File: config.mk
export PLATFORM = ihp-sg13g2
export DESIGN_NAME = wb_arbiter
export DESIGN_NICKNAME = d
export VERILOG_FILES = /design/src/rtl/wb_arbiter.sv
export SDC_FILE = /design/constraint.sdc
export NUM_CORES = 1
export LEC_CHECK = 0
export BUFFER_PORTS_ARGS = -buffer_cell sg13g2_buf_2
export CELL_PAD_IN_SITES_DETAIL_PLACEMENT = 0
export CELL_PAD_IN_SITES_GLOBAL_PLACEMENT = 1
export CORE_MARGIN = 20
export CORE_UTILIZATION = 30
export CTS_CLUSTER_DIAMETER = 100
export DETAILED_ROUTE_END_ITERATION = 12
export GPL_ROUTABILITY_DRIVEN = 0
export PLACE_DENSITY_LB_ADDON = 0.15
export SYNTH_ARGS = -nofsm -noshare
export SYNTH_HDL_FRONTEND = slang
export SYNTH_SLANG_ARGS = --single-unit
File: constraint.sdc
create_clock -name clock -period 1.8 [get_ports clock]
set_input_delay 0.36 -clock clock [delete_from_list [all_inputs] [get_ports clock]]
set_output_delay 0.36 -clock clock [all_outputs]
set_load 0.05 [all_outputs]
File: src/rtl/wb_arbiter.sv
// Writeback arbiter: merges the in-order pipeline writeback stream and the
// multdiv result stream onto the single register-file write port. One multdiv
// result can be parked while the pipeline owns the port. An age counter raises
// stall_req so the parked result cannot starve.
module wb_arbiter #(
    parameter int MAX_WAIT = 4
) (
    input  logic        clock,
    input  logic        ctrl_reset,
    input  logic        pipe_valid,
    input  logic [4:0]  pipe_rd,
    input  logic [31:0] pipe_data,
    input  logic        md_valid,
    input  logic [4:0]  md_rd,
    input  logic [31:0] md_data,
    output logic        md_ready,
    output logic        ctrl_writeEnable,
    output logic [4:0]  ctrl_writeReg,
    output logic [31:0] data_writeReg,
    output logic        md_pend_valid,
    output logic [4:0]  md_pend_rd,
    output logic        stall_req
);

    localparam logic [3:0] WAIT_MAX = 4'(MAX_WAIT);

    logic        pend_valid;
    logic [4:0]  pend_rd;
    logic [31:0] pend_data;
    logic [3:0]  wait_cnt;

    logic        pipe_wr;
    logic        md_take;
    logic        md_wr;
    logic        pend_kill;
    logic        pend_emit;
    logic        pend_capture;

    // The single entry can never be overwritten because acceptance requires it empty.
    assign md_ready      = !pend_valid && !ctrl_reset;
    assign md_pend_valid = pend_valid;
    assign md_pend_rd    = pend_rd;
    assign stall_req     = pend_valid && (wait_cnt == WAIT_MAX);

    // Qualify requests; r0 writes are dropped, pipeline writes count as youngest.
    always_comb begin
        pipe_wr      = pipe_valid && (pipe_rd != 5'd0);
        md_take      = md_valid && md_ready;
        md_wr        = md_take && (md_rd != 5'd0);
        pend_kill    = pend_valid && pipe_wr && (pend_rd == pipe_rd);
        pend_emit    = pend_valid && !pipe_wr;
        pend_capture = md_wr && pipe_wr && (md_rd != pipe_rd);
    end

    // Output register: pipeline first, then the held entry, then a multdiv bypass.
    always_ff @(posedge clock) begin
        if (ctrl_reset) begin
            ctrl_writeEnable <= 1'b0;
            ctrl_writeReg    <= 5'd0;
            data_writeReg    <= 32'd0;
        end else if (pipe_wr) begin
            ctrl_writeEnable <= 1'b1;
            ctrl_writeReg    <= pipe_rd;
            data_writeReg    <= pipe_data;
        end else if (pend_valid) begin
            ctrl_writeEnable <= 1'b1;
            ctrl_writeReg    <= pend_rd;
            data_writeReg    <= pend_data;
        end else if (md_wr) begin
            ctrl_writeEnable <= 1'b1;
            ctrl_writeReg    <= md_rd;
            data_writeReg    <= md_data;
        end else begin
            ctrl_writeEnable <= 1'b0;
        end
    end

    // Pending entry and its age; a same-address pipeline write kills the entry.
    always_ff @(posedge clock) begin
        if (ctrl_reset) begin
            pend_valid <= 1'b0;
            pend_rd    <= 5'd0;
            pend_data  <= 32'd0;
            wait_cnt   <= 4'd0;
        end else if (pend_emit || pend_kill) begin
            pend_valid <= 1'b0;
            wait_cnt   <= 4'd0;
        end else if (pend_capture) begin
            pend_valid <= 1'b1;
            pend_rd    <= md_rd;
            pend_data  <= md_data;
            wait_cnt   <= 4'd0;
        end else if (pend_valid && (wait_cnt != WAIT_MAX)) begin
            wait_cnt   <= wait_cnt + 4'd1;
        end
    end

endmodule
File: ihp-sg13g2_excerpts/config.mk
# Some lines of ihp-sg13g2/config.mk
# The design's config.mk overrides what is set with ?=.
export DONT_USE_CELLS += \
sg13g2_lgcp_1 \
sg13g2_sighold \
sg13g2_slgcp_1 \
sg13g2_dfrbp_2
export IO_PLACER_V ?= Metal2
export IO_PLACER_H ?= Metal3
export MIN_ROUTING_LAYER    ?= Metal2
export MAX_ROUTING_LAYER    ?= Metal5
File: ihp-sg13g2_excerpts/tech.lef
# Some lines of ihp-sg13g2/lef/sg13g2_tech.lef
LAYER Metal1
  TYPE ROUTING ;
  DIRECTION HORIZONTAL ;
  PITCH 0.42 ;
  WIDTH 0.16 ;
END Metal1
LAYER Metal2
  TYPE ROUTING ;
  DIRECTION VERTICAL ;
  PITCH 0.48 ;
  WIDTH 0.20 ;
END Metal2
LAYER Metal3
  TYPE ROUTING ;
  DIRECTION HORIZONTAL ;
  PITCH 0.42 ;
  WIDTH 0.20 ;
END Metal3
LAYER Metal4
  TYPE ROUTING ;
  DIRECTION VERTICAL ;
  PITCH 0.48 ;
  WIDTH 0.20 ;
END Metal4
LAYER Metal5
  TYPE ROUTING ;
  DIRECTION HORIZONTAL ;
  PITCH 0.42 ;
  WIDTH 0.20 ;
END Metal5
# Some lines of ihp-sg13g2/lef/sg13g2_stdcell.lef
SITE CoreSite
  CLASS CORE ;
  SIZE 0.48 BY 3.78 ;
END CoreSite
File: ihp-sg13g2_excerpts/setRC.tcl
# Some lines of ihp-sg13g2/setRC.tcl
# kohm/um and pF/um, for estimates until the routed wires are extracted.
set_layer_rc -layer Metal2 -resistance 2.53519E-03 -capacitance 1.69121E-04
set_layer_rc -layer Metal3 -resistance 1.54329E-03 -capacitance 1.82832E-04
set_layer_rc -layer Metal4 -resistance 6.31424E-04 -capacitance 1.66454E-04
set_layer_rc -layer Metal5 -resistance 6.84051E-04 -capacitance 8.57431E-05
set_wire_rc -signal -resistance 2.07259E-03 -capacitance 1.73072E-04
set_wire_rc -clock -resistance 2.48603E-03 -capacitance 1.44812E-04
File: ihp-sg13g2_excerpts/cells.lib
/* Parts of the Liberty data used for synthesis and timing (excerpt, values as in the source). It
   holds, for a selection of cell families, the type with the most total area after synthesis of the
   first run. It also covers part of the worst setup path after synthesis of the first run. Delay
   tables are given for some arcs of that path. Further tables are examples, with their first few
   index points only. Other cells, attributes and tables are omitted. */
/* ihp-sg13g2/lib/sg13g2_stdcell_typ_1p20V_25C.lib */
library (sg13g2_stdcell_typ_1p20V_25C) {
  delay_model : table_lookup;
  capacitive_load_unit (1,pf);
  leakage_power_unit : "1pW";
  time_unit : "1ns";
  voltage_unit : "1V";
  input_threshold_pct_fall : 50;
  input_threshold_pct_rise : 50;
  nom_temperature : 25;
  nom_voltage : 1.2;
  output_threshold_pct_fall : 50;
  output_threshold_pct_rise : 50;
  slew_lower_threshold_pct_fall : 20;
  slew_lower_threshold_pct_rise : 20;
  slew_upper_threshold_pct_fall : 80;
  slew_upper_threshold_pct_rise : 80;
  operating_conditions (sg13g2_stdcell_typ_1p20V_25C) {
    process : 1;
    temperature : 25;
    voltage : 1.2;
  }
  lu_table_template (TIMING_DELAY_7x7ds1) {
    variable_1 : input_net_transition;
    variable_2 : total_output_net_capacitance;
  }
  power_lut_template (passive_POWER_7x1ds1) {
    variable_1 : input_transition_time;
  }
  cell (sg13g2_a21oi_2) {
    area : 14.5152;
    cell_leakage_power : 228.946;
    pin (Y) {
      direction : "output";
      function : "!((A1*A2)+B1)";
      max_capacitance : 0.6;
    }
    pin (A1) {
      direction : "input";
      capacitance : 0.00581304;
      rise_capacitance : 0.00575811;
      fall_capacitance : 0.00586796;
    }
    pin (A2) {
      direction : "input";
      capacitance : 0.00608028;
      rise_capacitance : 0.00617136;
      fall_capacitance : 0.0059892;
    }
    pin (B1) {
      direction : "input";
      capacitance : 0.00564011;
      rise_capacitance : 0.00578165;
      fall_capacitance : 0.00549856;
    }
  }
  cell (sg13g2_buf_2) {
    area : 9.072;
    pin (X) {
      direction : "output";
      function : "A";
      max_capacitance : 0.6;
      timing () {
        related_pin : "A";
        timing_sense : positive_unate;
        timing_type : combinational;
        cell_rise (TIMING_DELAY_7x7ds1) {
          index_1 ("0.0186, 0.0966, 0.174, 0.3294, 0.6408, 1.263, 2.5074");
          index_2 ("0.001, 0.0468, 0.078, 0.1296, 0.216, 0.36, 0.6");
          values ( \
            "0.0560683, 0.126202, 0.169967, 0.241918, 0.362315, 0.562233, 0.895548", \
            "0.0935084, 0.164723, 0.20844, 0.280341, 0.400506, 0.601202, 0.934418", \
            "0.117733, 0.190429, 0.234213, 0.306203, 0.42641, 0.626761, 0.960431", \
            "0.152792, 0.229717, 0.272788, 0.344359, 0.46425, 0.664215, 0.997503", \
            "0.200937, 0.287749, 0.330368, 0.401223, 0.520785, 0.719891, 1.05289", \
            "0.26609, 0.368462, 0.411913, 0.48229, 0.601108, 0.800279, 1.13212", \
            "0.354724, 0.48041, 0.528316, 0.600564, 0.719995, 0.917843, 1.24889" \
          );
        }
      }
    }
    pin (A) {
      direction : "input";
      capacitance : 0.00261926;
      rise_capacitance : 0.002663;
      fall_capacitance : 0.00257552;
    }
  }
  cell (sg13g2_dfrbpq_1) {
    area : 48.9888;
    cell_leakage_power : 510.516;
    pin (Q) {
      direction : "output";
      function : "IQ";
      max_capacitance : 0.3;
      timing () {
        related_pin : "CLK";
        timing_sense : non_unate;
        timing_type : rising_edge;
        cell_rise (TIMING_DELAY_7x7ds1) {
          index_1 ("0.0186, 0.0966, 0.174, 0.3294, 0.6408, 1.263, 2.5074");
          index_2 ("0.001, 0.0234, 0.039, 0.0648, 0.108, 0.18, 0.3");
          values ( \
            "0.156312, 0.221556, 0.264872, 0.336742, 0.456284, 0.655461, 0.98727", \
            "0.193883, 0.259702, 0.303134, 0.374646, 0.494267, 0.693571, 1.02603", \
            "0.219552, 0.28525, 0.328671, 0.400172, 0.519756, 0.718981, 1.05283", \
            "0.258003, 0.323679, 0.367198, 0.438686, 0.558207, 0.75734, 1.0894", \
            "0.313349, 0.378983, 0.422406, 0.494019, 0.613563, 0.812697, 1.14462", \
            "0.389671, 0.455303, 0.498808, 0.570266, 0.689911, 0.889149, 1.22102", \
            "0.492522, 0.55849, 0.601935, 0.673454, 0.793027, 0.992345, 1.32417" \
          );
        }
      }
    }
    pin (CLK) {
      direction : "input";
      capacitance : 0.00276968;
      rise_capacitance : 0.00296935;
      fall_capacitance : 0.00253673;
      internal_power () {
        rise_power (passive_POWER_7x1ds1) {
          index_1 ("0.0186, 0.0966, 0.174");
          values ( \
            "0.0110468, 0.0106605, 0.0106869" \
          );
        }
      }
    }
    pin (D) {
      direction : "input";
      capacitance : 0.00141962;
      rise_capacitance : 0.00140953;
      fall_capacitance : 0.00142972;
    }
    pin (RESET_B) {
      direction : "input";
      capacitance : 0.00508666;
      rise_capacitance : 0.00509659;
      fall_capacitance : 0.00507838;
    }
    ff (IQ,IQN) {
      clear : "RESET_B'";
      clocked_on : "CLK";
      next_state : "D";
    }
  }
  cell (sg13g2_mux2_1) {
    area : 18.144;
    cell_leakage_power : 246.339;
    pin (X) {
      direction : "output";
      function : "(!S*A0)+(S*A1)";
      max_capacitance : 0.3;
    }
    pin (A0) {
      direction : "input";
      capacitance : 0.00278055;
      rise_capacitance : 0.00282301;
      fall_capacitance : 0.00273808;
    }
    pin (A1) {
      direction : "input";
      capacitance : 0.00288461;
      rise_capacitance : 0.0029269;
      fall_capacitance : 0.00284232;
    }
    pin (S) {
      direction : "input";
      capacitance : 0.00505031;
      rise_capacitance : 0.00509659;
      fall_capacitance : 0.00500403;
    }
  }
}
### Word level (Yosys, flattened, before mapping)

Cells that the tools add are included.

| storage, ports and cells | value |
|---|---|
| output and inout bits | 46 |
| bits in registers | 80 |
| input port bits | 78 |
| logic and storage cells | 43 |

| cells by class | value |
|---|---|
| add/subtract/negate cells | 1 |
| equality and inequality tests | 4 |
| multiplexer cells | 9 |
| bitwise gates (word level) | 1 |
| reduce and logical (&&, ||, !) cells | 21 |

Operators by type and width:

| kind | count |
|---|---|
| $mux W32 | 3 |
| $mux W5 | 3 |
| $logic_and A1 B1 Y1 | 11 |
| $reduce_bool A5 Y1 | 2 |
| $eq A5 B5 Y1 | 1 |
| $ne A5 B5 Y1 | 1 |
| $add A4 B1 Y4 const B | 1 |
| $eq A4 B3 Y1 const B | 1 |
| $ne A4 B3 Y1 const B | 1 |
| $logic_not A1 Y1 | 3 |
| $mux W1 | 3 |
| $reduce_bool A3 Y1 | 1 |
| $reduce_or A3 Y1 | 1 |
| $reduce_and A2 Y1 | 1 |
| $reduce_or A2 Y1 | 1 |
| $logic_or A1 B1 Y1 | 1 |
| $not A1 Y1 | 1 |

### Depth between registers and ports, before layout

Gate-level depths: netlist of the first run.

| logic depth | value |
|---|---|
| word-level depth | 7 |
| mapped depth | 8 |
| depth with buffers taken out | 5 |

### Least setup slack after synthesis of the first run

No wires, ideal clock.

| path | value |
|---|---|
| path type | reg-to-output |
| from | register pend_valid (netlist: md_pend_valid) |
| to | output stall_req |
| cell stages (with the launch flop) | 5 |
| setup slack | 7 ps |
| required time | 1440 ps |
| arrival time | 1433 ps |
| path buffers | 2 |
| cells stage by stage | dfrbpq_1 -> buf_2 -> buf_1 -> nand2b_1 -> nor4_1 |

| on the way | value |
|---|---|
| cells in the longest elaborated chain, start to end | 1 |

Ends and longest elaborated chain:

| what | line | RTL |
|---|---|---|
| start, declared | 27 | `logic pend_valid;` |
| start signal, assigned | 81 | `pend_valid <= 1'b0;` |
| start signal, assigned | 86 | `pend_valid <= 1'b0;` |
| start signal, assigned | 89 | `pend_valid <= 1'b1;` |
| $logic_and A1 B1 Y1 | 43 | `assign stall_req = pend_valid && (wait_cnt == WAIT_MAX);` |
| end, declared | 22 | `output logic stall_req` |

No other way between the ends.

### Final worst setup path of the first run

| path | value |
|---|---|
| from | input pipe_rd[4] |
| to | register data_writeReg[21] |

| on the way | value |
|---|---|
| cells in the longest elaborated chain, start to end | 3 |
| elaborated cells on any way between the ends | 4 |
| classes of those cells | mux (1); reduce/logical (3) |

Ends and longest elaborated chain:

| what | line | RTL |
|---|---|---|
| start, declared | 11 | `input logic [4:0] pipe_rd,` |
| $reduce_bool A5 Y1 (*) | 47 | `pipe_wr = pipe_valid && (pipe_rd != 5'd0);` |
| $logic_and A1 B1 Y1 (*) | 47 |  |
| $reduce_bool A3 Y1 (no source line) / $mux W32 (equally long branches) | -- |  |
| end signal, assigned | 64 | `data_writeReg <= pipe_data;` |
| end signal, assigned | 68 | `data_writeReg <= pend_data;` |
| end signal, assigned | 72 | `data_writeReg <= md_data;` |
| end, declared | 19 | `output logic [31:0] data_writeReg,` |

Mark *: on every way between the ends. The rest lies on a longest branch, timed or not.
A chain may end at the register's enable or synchronous reset.

### Use of the excerpt's cells after synthesis of the first run

Instances and area:

| cell | count | total area (um^2) |
|---|---|---|
| dfrbpq_1 | 80 | 3919.1 |
| mux2_1 | 60 | 1088.6 |
| a21oi_2 | 25 | 362.9 |
| buf_2 | 3 | 27.2 |
| types not in the excerpt (25) | 252 | 3211.5 |
| total | 420 | 8609.3 |

### Slew, load and delay along the worst setup path after synthesis of the first run

No wires, ideal clock.

| start of the path | value |
|---|---|
| path type | reg-to-output |
| clock arrival at the launching flip-flop | 0.0000 ns |

Arc by arc:

| cell | pins | edges | input transition (ns) | output load (pF) | cell delay (ns) |
|---|---|---|---|---|---|
| dfrbpq_1 | CLK to Q | rise to rise | 0.0000 | 0.0527 | 0.2938 |
| buf_2 | A to X | rise to rise | 0.2204 | 0.0333 | 0.1804 |
| buf_1 | A to X | rise to rise | 0.0823 | 0.0402 | 0.1901 |
| nand2b_1 | B to Y | rise to fall | 0.1717 | 0.0056 | 0.1000 |
| nor4_1 | D to Y | fall to rise | 0.0630 | 0.0500 | 0.6685 |

| at the end point | value |
|---|---|
| arrival time | 1.4328 ns |
| required time | 1.4400 ns |
| setup slack | 0.0072 ns |

==> results.cfg, run 1 <==
[outcome]
outcome = finished, violations left
violations_in_the_final_reports = max-fanout violations

[sta]
max_fanout_violation_count = 1
setup_violations = 0
timing.max_slew.rel_slack = 0.852
grt_setup_unrepaired = no
timing.final.crit_period_ps = 1400
clock_skew_ps = 4.02
slew_violations = 0
max_freq_mhz = 715
timing.final.hold_violations = 0
final_min_period_over_clock_period = 0.777
fin_tns_setup_ps = 0
timing_worst_slew_pin_value_ps = 371

[cts]
post_cts.repair.setup_buffers = 0
cts_htree_levels = 4
cts.clk_slew.worst_paths_ps = 30
cts_tree = built
clkLatencyLatePin_ps = 300
cts_hold_buffers = 0
clockBufferDepth = 2
clockRootBuffer = buf_8
cts_buffers = 17
ctsResizeCount = 0
clkSinkCount = 80

[route]
first_pass_iters = 4
total_wire_length_mm = 17.8
num_vias = 3411
drt.antenna.violating_nets = 0
vias_per_cell = 5.19
drtIter0Drc = 101
drc_errors = 0
wl_per_cell_um = 27.1

[global_route]
pin_count_of_the_biggest_net_entering_global_routing = 17
grt_pass1_wl_mm = 27.5
antenna_violations_before_repair = 0
globalRouteOverflowTotal = 0
grt_pass1_vias = 3908
track_usage = 0.0563

[worst_hold_path]
hp-class = primary input to flop
worst_min_path_start = md_data[10]
holdPathEnd = pend_data[10]$_SDFFE_PP0P_
timing.hold.worst_path_depth = 2

[synthesis]
netlist_instances = 420
synth_top_cells_by_area = dfrbpq_1 46%, mux2_1 13%, mux2_2 11%
post-synth-top-area-cell = dfrbpq_1
synth_top_cell_area_share = 0.455
synth_ff_type = dfrbpq_1
yosys_warnings = 1
ys_ff_latch = 80
yosysUniqueCellTypes = 29
post_synthesis_mean_instance_area_um2 = 20.5
synth_sequential_area_ratio = 0.455
syn_area_um2 = 8610

[power_and_ir_drop]
switching_share_of_power = 0.192
total_leakage_power_nw = 1140
clockPowerShare = 0.368
cell_internal_pwr_mw = 4.20
power_density_nw_per_um2 = 479
power.net_switching_mw = 0.999
seqPwrFrac = 0.498
peakVddDrop_v = 0.00649
combinationalPowerShare = 0.134
totalPowerFinal_mw = 5.20

[run]
max-cap-violations = 0

[placement]
hpwlAfterDp_mm = 14.5
portBuffers = 123

[critical_path]
critical-path-top-cell-by-count = buf_2
cell_by_cell_listing_of_the_critical_path = buf_2, or4_1, o21ai_1, buf_2, buf_2, mux2_2, nand2_2, a21oi_2
critical_path.max_stage_delay_ps = 230
cpMaxStageDelayCell = or4_1
timing.critical_path.max_delay_family = buffers and inverters
worstPathRequired_ps = 1980
cp_data_arrival_time_ps = 1580
crit_type = primary input to flop
reg2reg_depth = 6
crit_path_max_fanout = 8
regToRegStartpoint = md_pend_valid$_SDFFE_PP0P_
crit_buf_inv = 3
reg2reg_to = data_writeReg[9]$_SDFFE_PP0P_
critPathCaptureType = flop
setup.reg_to_reg.worst_slack_ps = 490
startpoint_type = primary input

[die]
die_width_um = 209
core_area_um2 = 28100
fp.dieArea_um2 = 43900
tapCellCount = 0
design.portCount = 124
start_util = 0.306
placementRows = 44
dieHeight_um = 209

[cells_and_area]
multi_input_area_um2 = 4000
n_antenna_cell = 0
finalNetCount = 737
drive_above_1_share = 0.390
area.growth.synth_to_final_pct = 26.3
register_area_um2 = 3920
fillerInstances = 1800
placed cells by master, fill, tap and decap left out, drive strengths merged, types with 5 or more instances in the layout:
master	count
buf	191
mux2	106
dfrbpq	80
tiehi	80
nand2	67
nor2b	37
a21oi	37
nor3	12
nor2	9
xnor2	9
a221oi	5
cell families (layout without fill, tap and decap cells):
| family | after synthesis | in the layout | synth area share |
|---|---|---|---|
| AO/OA/AOI/OAI | 46 | 46 | 0.0683 |
| buffers and inverters | 37 | 195 | 0.0799 |
| AND/OR/NAND/NOR | 137 | 137 | 0.141 |
| multiplexers | 106 | 106 | 0.233 |
| XOR/XNOR | 13 | 13 | 0.0219 |
| other | 1 | 80 | 0.000843 |
| flip-flops | 80 | 80 | 0.455 |
power groups by stage:
stage	Sequential (mW)	Clock (mW)	Combinational (mW)
finish	2.59	1.91	0.698
global route	2.60	2.04	0.758
CTS	2.59	1.97	0.709
detailed placement	2.61	0	0.707
global placement	2.61	0	0.706
floorplan	2.73	0	0.410
stage by stage:
| stage | std cells | utilization | hold slack, ps | worst slack (ps) | cell area (um^2) |
|---|---|---|---|---|---|
| after floorplan | 499 | - | 312 | 7.22 | 9180 |
| after detailed placement | 640 | 0.360 | 290 | 91.6 | 10100 |
| after global routing | 657 | 0.387 | 234 | 277 | 10900 |
| after global placement | 640 | 0.360 | 288 | 112 | 10100 |
| final | 657 | 0.387 | 263 | 401 | 10900 |
| after CTS | 657 | 0.387 | 225 | 336 | 10900 |
per-layer routing:
metal   routed length [um]  track usage
Metal5                   0            0
Metal3                8040       0.0917
Metal2                9780        0.139
Metal4                  10            0
cell usage after synthesis (3+ instances only):
cell       n
buf_2      3
nand2_2   25
buf_8     10
dfrbpq_1  80
xnor2_1    9
a221oi_1   5
buf_16     6
nor4_1     3
nor2_1     9
nor2b_1   37
nand3_1    4
mux2_2    46
nor3_1    12
mux2_1    60
buf_1     10
nand2_1   42
a21oi_2   25
xor2_1     4
a21oi_1   12
inv_1      4
area by class of cell:
cell class                      instances  share of cell area
Timing Repair Buffer                  174               0.148
Inverter                                4             0.00200
Clock buffer                           17              0.0689
Sequential cell                        80               0.360
Multi-Input combinational cell        302               0.367
Tie cell                               80              0.0534
worst register-to-register path, stage delays in order (launching register included):
cell and delay (ps):
dfrbpq_1 230, buf_1 180, nor3_1 270, buf_4 210, buf_2 150, nand2_1 90
a21oi_2 60
worst max path at each step:
stage | start | to | slack (ps) | depth (start not counted)
2_1_floorplan | md_pend_valid$_SDFFE_PP0P_ | stall_req | 7 | 4
5_1_grt | md_pend_valid$_SDFFE_PP0P_ | stall_req | 280 | 3
6_report | pipe_rd[4] | data_writeReg[21]$_SDFFE_PP0P_ | 400 | 8
3_3_place_gp | pipe_rd[1] | pend_data[16]$_SDFFE_PP0P_ | 110 | 8
4_1_cts | md_pend_valid$_SDFFE_PP0P_ | stall_req | 340 | 3
3_5_place_dp | pipe_rd[4] | data_writeReg[16]$_SDFFE_PP0P_ | 90 | 8
state kept, by name, summed over array words and instances (netlist names):
name / flops
md_pend_rd: 5
wait_cnt: 4
pend_data: 32
ctrl_writeEnable: 1
data_writeReg: 32
ctrl_writeReg: 5
md_pend_valid: 1
No activity file was read; power rests on OpenSTA's default activity.
==> run 2: changes to the inputs <==
ABC_AREA = 1   (was default)
clock period = 1.4 ns   (was 1.8 ns; I/O delays follow)
==> results.cfg, run 2 <==
[outcome]
outcome = finished, violations left
violations_in_the_final_reports = max-fanout violations

[global_route]
track_usage = 0.0673
use_metal4 = 0
grt_pass1_vias = 5389
groute.layer.metal3.usage = 0.120
grt_pass1_wl_mm = 34.8
globalRouteOverflowTotal = 0
grt_use_metal2 = 0.152
pin_count_of_the_biggest_net_entering_global_routing = 17
antenna_violations_before_repair = 0
grt_busiest_layer = Metal2

[cells_and_area]
register_area_um2 = 3920
leading_cell_types_in_the_layout_fill_and_taps_excluded = 185 x nand2_1, 145 x buf_2, 144 x nand3_1
area.growth.synth_to_final_pct = 33.1
drive_above_1_share = 0.181
fillerInstances = 2043
finalNetCount = 1086
multi_input_area_um2 = 4370
non_filler_instances = 1021
biggestRegsByFlops = data_writeReg x32, pend_data x32
mostFrequentLayoutCell = nand2_1
n_antenna_cell = 0

[route]
drt.antenna.violating_nets = 0
vias_per_cell = 4.73
num_vias = 4834
drc_errors = 0
first_pass_iters = 4
total_wire_length_mm = 23.0
drtIter0Drc = 121
wl_per_cell_um = 22.5

[cts]
post_cts.repair.setup_buffers = 0
cts_htree_levels = 4
clockBufferDepth = 2
clkLatencyLatePin_ps = 300
clockRootBuffer = buf_8
clkSinkCount = 80
cts.clk_slew.worst_paths_ps = 30
cts_buffers = 17
cts_tree = built

[sta]
timing.final.crit_period_ps = 1300
max_fanout_violation_count = 1
final_min_period_over_clock_period = 0.928
clock_skew_ps = 3.18
grt_setup_unrepaired = no
fin_tns_setup_ps = 0
timing.max_slew.rel_slack = 0.918
slew_violations = 0
max_freq_mhz = 770
setup_violations = 0
timing_worst_slew_pin_value_ps = 205
timing.final.hold_violations = 0

[placement]
hpwlAfterDp_mm = 19.0
portBuffers = 123
dpl.cell_count = 989

[critical_path]
critPathCaptureType = output pin
crit_path_max_fanout = 8
worstPathRequired_ps = 1120
cpMaxStageDelayCell = dfrbpq_2
crit_buf_inv = 3
critical-path-top-cell-by-count = buf_2
crit_type = flop to output pin
cp_data_arrival_time_ps = 1020
critical_path.max_stage_delay_ps = 210
cell_by_cell_listing_of_the_critical_path = buf_1, buf_2, buf_2
startpoint_type = flop
timing.critical_path.max_delay_family = buffers and inverters

[die]
dieHeight_um = 215
tapCellCount = 0
die_width_um = 215
placementRows = 45
core_area_um2 = 29700
start_util = 0.310
design.portCount = 124
fp.dieArea_um2 = 46300

[synthesis]
syn_area_um2 = 9200
synth_cell_count_leaders = 185 x nand2_1, 144 x nand3_1, 83 x nor2_1
yosysMostFrequentCell = nand2_1
post-synth-top-area-cell = dfrbpq_1
ys_ff_latch = 80
synth_ff_type = dfrbpq_1
netlist_instances = 741
synth_top_cell_area_share = 0.426
synth_sequential_area_ratio = 0.426
yosys_warnings = 1
synth_top_cells_by_area = dfrbpq_1 43%, nand2_1 15%, nand3_1 14%
yosysUniqueCellTypes = 20
post_synthesis_mean_instance_area_um2 = 12.4

[power_and_ir_drop]
peakVddDrop_v = 0.0149
total_leakage_power_nw = 1130
power_density_nw_per_um2 = 572

[worst_hold_path]
hp-class = primary input to flop

[run]
max-cap-violations = 0
[run 2: changes by cell type after synthesis, moves of 46 or more]
cell | before | now
mux2_1 | 60 | 0
nand2_1 | 42 | 185
inv_1 | 4 | 82
mux2_2 | 46 | 0
nor2_1 | 9 | 83
nand3_1 | 4 | 144
[run 2: final timing paths]
path,startpoint,to,slack [ps],depth (start not counted)
worst min register to register,wait_cnt[3]$_SDFFE_PP0P_,wait_cnt[3]$_SDFFE_PP0P_,340,2
worst min-delay path,md_data[0],pend_data[0]$_SDFFE_PP0P_,250,5
worst max register to register,md_pend_valid$_SDFFE_PP0P_,wait_cnt[3]$_SDFFE_PP0P_,200,7
worst max-delay path,md_pend_valid$_SDFFE_PP0P_,md_pend_valid,100,3
[run 2: per-stage QoR]
stage | hold slack (ps) | cell area, um^2 | power, mW | setup WS [ps] | util
after CTS | 224 | 12200 | 7.07 | 11.3 | 0.412
final | 247 | 12200 | 7.00 | 101 | 0.412
after global routing | 224 | 12200 | 7.28 | 10.0 | 0.412
after floorplan | 309 | 9780 | 4.01 | 64.1 | -
after global placement | 341 | 11400 | 4.41 | 44.2 | 0.383
after detailed placement | 332 | 11400 | 4.41 | 42.6 | 0.383
[run 2: metal layers]
layer | part of all wire | wire length, um
Metal4 | 0.0013 | 30
Metal3 | 0.48 | 10900
Metal5 | 0 | 0
Metal2 | 0.52 | 12000
[run 2: cell families (layout without fill, tap and decap cells)]
logic type                count (synthesis)  count (layout)  synth area share
and+or+nand+nor                         501             501             0.442
buffers and inverters                   133             334            0.0980
DFF                                      80              80             0.426
AOI/OAI and AO/OA                        14              14            0.0144
xor gates and xnor gates                 12              12            0.0189
other                                     1              80          0.000789
[run 2: power by group]
group	internal, mW	total [mW]	switching, mW
clock network	1.83	2.63	0.803
registers	3.29	3.35	0.0540
logic	0.396	1.02	0.622
total	5.52	7.00	1.48
[run 2: timing repair]
action | 4_1_cts | 5_1_grt
hold buffers | 0 | 0
endpoints found under the setup margin | 0 | 1
resized for setup | 0 | 1
[run 2: tightest hold or removal path, stage by stage]
cell     delay (ps)
buf_2            60
inv_1            30
nand3_1          70
nand2_1          40
nor2b_1          30
[run 2: area by class of cell]
class	instances	area share
Timing Repair Buffer	220	0.169
Clock buffer	32	0.0701
Multi-Input combinational cell	527	0.357
Sequential cell	80	0.320
Tie cell	80	0.0474
Inverter	82	0.0365
==> run 3: changes to the inputs <==
ABC_AREA = default   (was 1)
==> results.cfg, run 3 (synthesized netlist as in run 1, its figures left out) <==
[route]
routed-wl-metal4_um = 44
num_vias = 3499
drt.antenna.violating_nets = 0
vias_per_cell = 5.14
highest-signal-layer = Metal4
routed_wire_length_on_metal3_mm = 8.40
first_pass_iters = 4
wl_per_cell_um = 26.7
route.layer.metal2.wl_mm = 9.71
drc_errors = 0
total_wire_length_mm = 18.2
drtIter0Drc = 104

[critical_path]
critical_path.max_stage_delay_ps = 240
critPathCaptureType = output pin
critical-path-top-cell-by-count = buf_2
reg2reg_depth = 6
reg2reg_to = ctrl_writeReg[3]$_SDFFE_PP0P_
cpMaxStageDelayCell = dfrbpq_2
cell_by_cell_listing_of_the_critical_path = buf_2, buf_2, nor2_1, buf_2
regToRegStartpoint = md_pend_valid$_SDFFE_PP0P_
cp_data_arrival_time_ps = 1020
crit_path_max_fanout = 8
setup.reg_to_reg.worst_slack_ps = 310
crit_type = flop to output pin
worstPathRequired_ps = 1120
startpoint_type = flop

[placement]
dpl.cell_count = 664
placedInstanceArea_um2 = 10500
dpl_worst_slack_ps = -81.9
portBuffers = 123
hpwlAfterDp_mm = 15.0

[die]
tapCellCount = 0
design.portCount = 124
placementRows = 44
die_width_um = 209
fp.dieArea_um2 = 43900
dieHeight_um = 209
core_area_um2 = 28100
start_util = 0.306

[sta]
timing_worst_slew_pin_value_ps = 248
setup_violations = 0
hold-worst-slack_ps = 181
max_freq_mhz = 772
timing.max_slew.rel_slack = 0.901
slew_violations = 0
max_fanout_violation_count = 1
clock_skew_ps = 8.20
grt_setup_unrepaired = no
final_min_period_over_clock_period = 0.926
timing.final.crit_period_ps = 1300
timing.final.hold_violations = 0
timing.final.ws_setup_ps = 104

[cells_and_area]
finalNetCount = 761
fillerInstances = 1767
drive_above_1_share = 0.399
biggestRegsByFlops = data_writeReg x32, pend_data x32
multi_input_area_um2 = 4010
finalInstanceArea_um2 = 11300
n_antenna_cell = 0
non_filler_instances = 681
mostFrequentLayoutCell = buf_2
area.growth.synth_to_final_pct = 30.9
register_area_um2 = 3920
leading_cell_types_in_the_layout_fill_and_taps_excluded = 137 x buf_2, 80 x tiehi, 79 x dfrbpq_1

[cts]
post_cts.repair.setup_buffers = 0
cts.clk_slew.worst_paths_ps = 30
clkLatencyLatePin_ps = 300
cts_buffers = 17
clockRootBuffer = buf_8
clockBufferDepth = 2
clkSinkCount = 80
cts_htree_levels = 4
cts_tree = built

[worst_hold_path]
worst_min_path_start = md_data[19]
holdPathEnd = pend_data[19]$_SDFFE_PP0P_
timing.hold.worst_path_depth = 2
hp-class = primary input to flop

[global_route]
pin_count_of_the_biggest_net_entering_global_routing = 17
antenna_violations_before_repair = 0
grt_pass1_vias = 3977
globalRouteOverflowTotal = 0
grt_pass1_wl_mm = 28.0
track_usage = 0.0571

[run]
max-cap-violations = 0

[power_and_ir_drop]
totalPowerFinal_mw = 6.76
total_leakage_power_nw = 1120
power_density_nw_per_um2 = 600
peakVddDrop_v = 0.0121

[outcome]
outcome = finished, violations left
violations_in_the_final_reports = max-fanout violations
run 3: power breakdown:
part / switching, mW / internal, mW / total [mW]
clock network: 0.760 / 1.71 / 2.47
logic: 0.492 / 0.459 / 0.951
registers: 0.0526 / 3.28 / 3.34
total: 1.30 / 5.45 / 6.76
run 3: per-stage QoR:
step                TNS, ps  utilization
floorplan                 0            -
global placement      -2130        0.374
detailed placement    -2770        0.374
CTS                       0        0.401
global route              0        0.401
finish                    0        0.401
run 3: repair_timing:
| action | 4_1_cts | 5_1_grt |
|---|---|---|
| hold buffers | 0 | 0 |
| setup endpoints to repair | 3 | 0 |
| resized for setup | 3 | 0 |
run 3: layout make-up:
| class | instances | area share |
|---|---|---|
| clock buffers | 17 | 0.0665 |
| flip-flops and latches | 80 | 0.348 |
| repair buffers | 198 | 0.177 |
| tie cells | 80 | 0.0515 |
| inverters | 4 | 0.00193 |
| multi-input cells | 302 | 0.355 |
run 3: worst max path at each step:
| stage | slack (ps) | endpoint | from | depth (start not counted) |
|---|---|---|---|---|
| detailed placement | -80 | data_writeReg[21]$_SDFFE_PP0P_ | pipe_rd[4] | 9 |
| floorplan | 0.08 | stall_req | md_pend_valid$_SDFFE_PP0P_ | 4 |
| global placement | -50 | data_writeReg[16]$_SDFFE_PP0P_ | pipe_rd[4] | 9 |
| CTS | 70 | stall_req | md_pend_valid$_SDFFE_PP0P_ | 3 |
| finish | 100 | md_ready | md_pend_valid$_SDFFE_PP0P_ | 4 |
| global route | 10 | stall_req | md_pend_valid$_SDFFE_PP0P_ | 3 |
run 3: metal layers:
metal   global-route usage  vias to the layer above
Metal5                   0                        -
Metal4                   0                        0
Metal3              0.0973                        8
Metal2               0.135                     1543
Metal1                   -                     1948
run 3: worst max-delay path, delay by kind of cell (launching register included):
kind                   cells  cell delay (ps)
buffers and inverters      3              420
flip-flops                 1              240
AND/OR/NAND/NOR            1               60
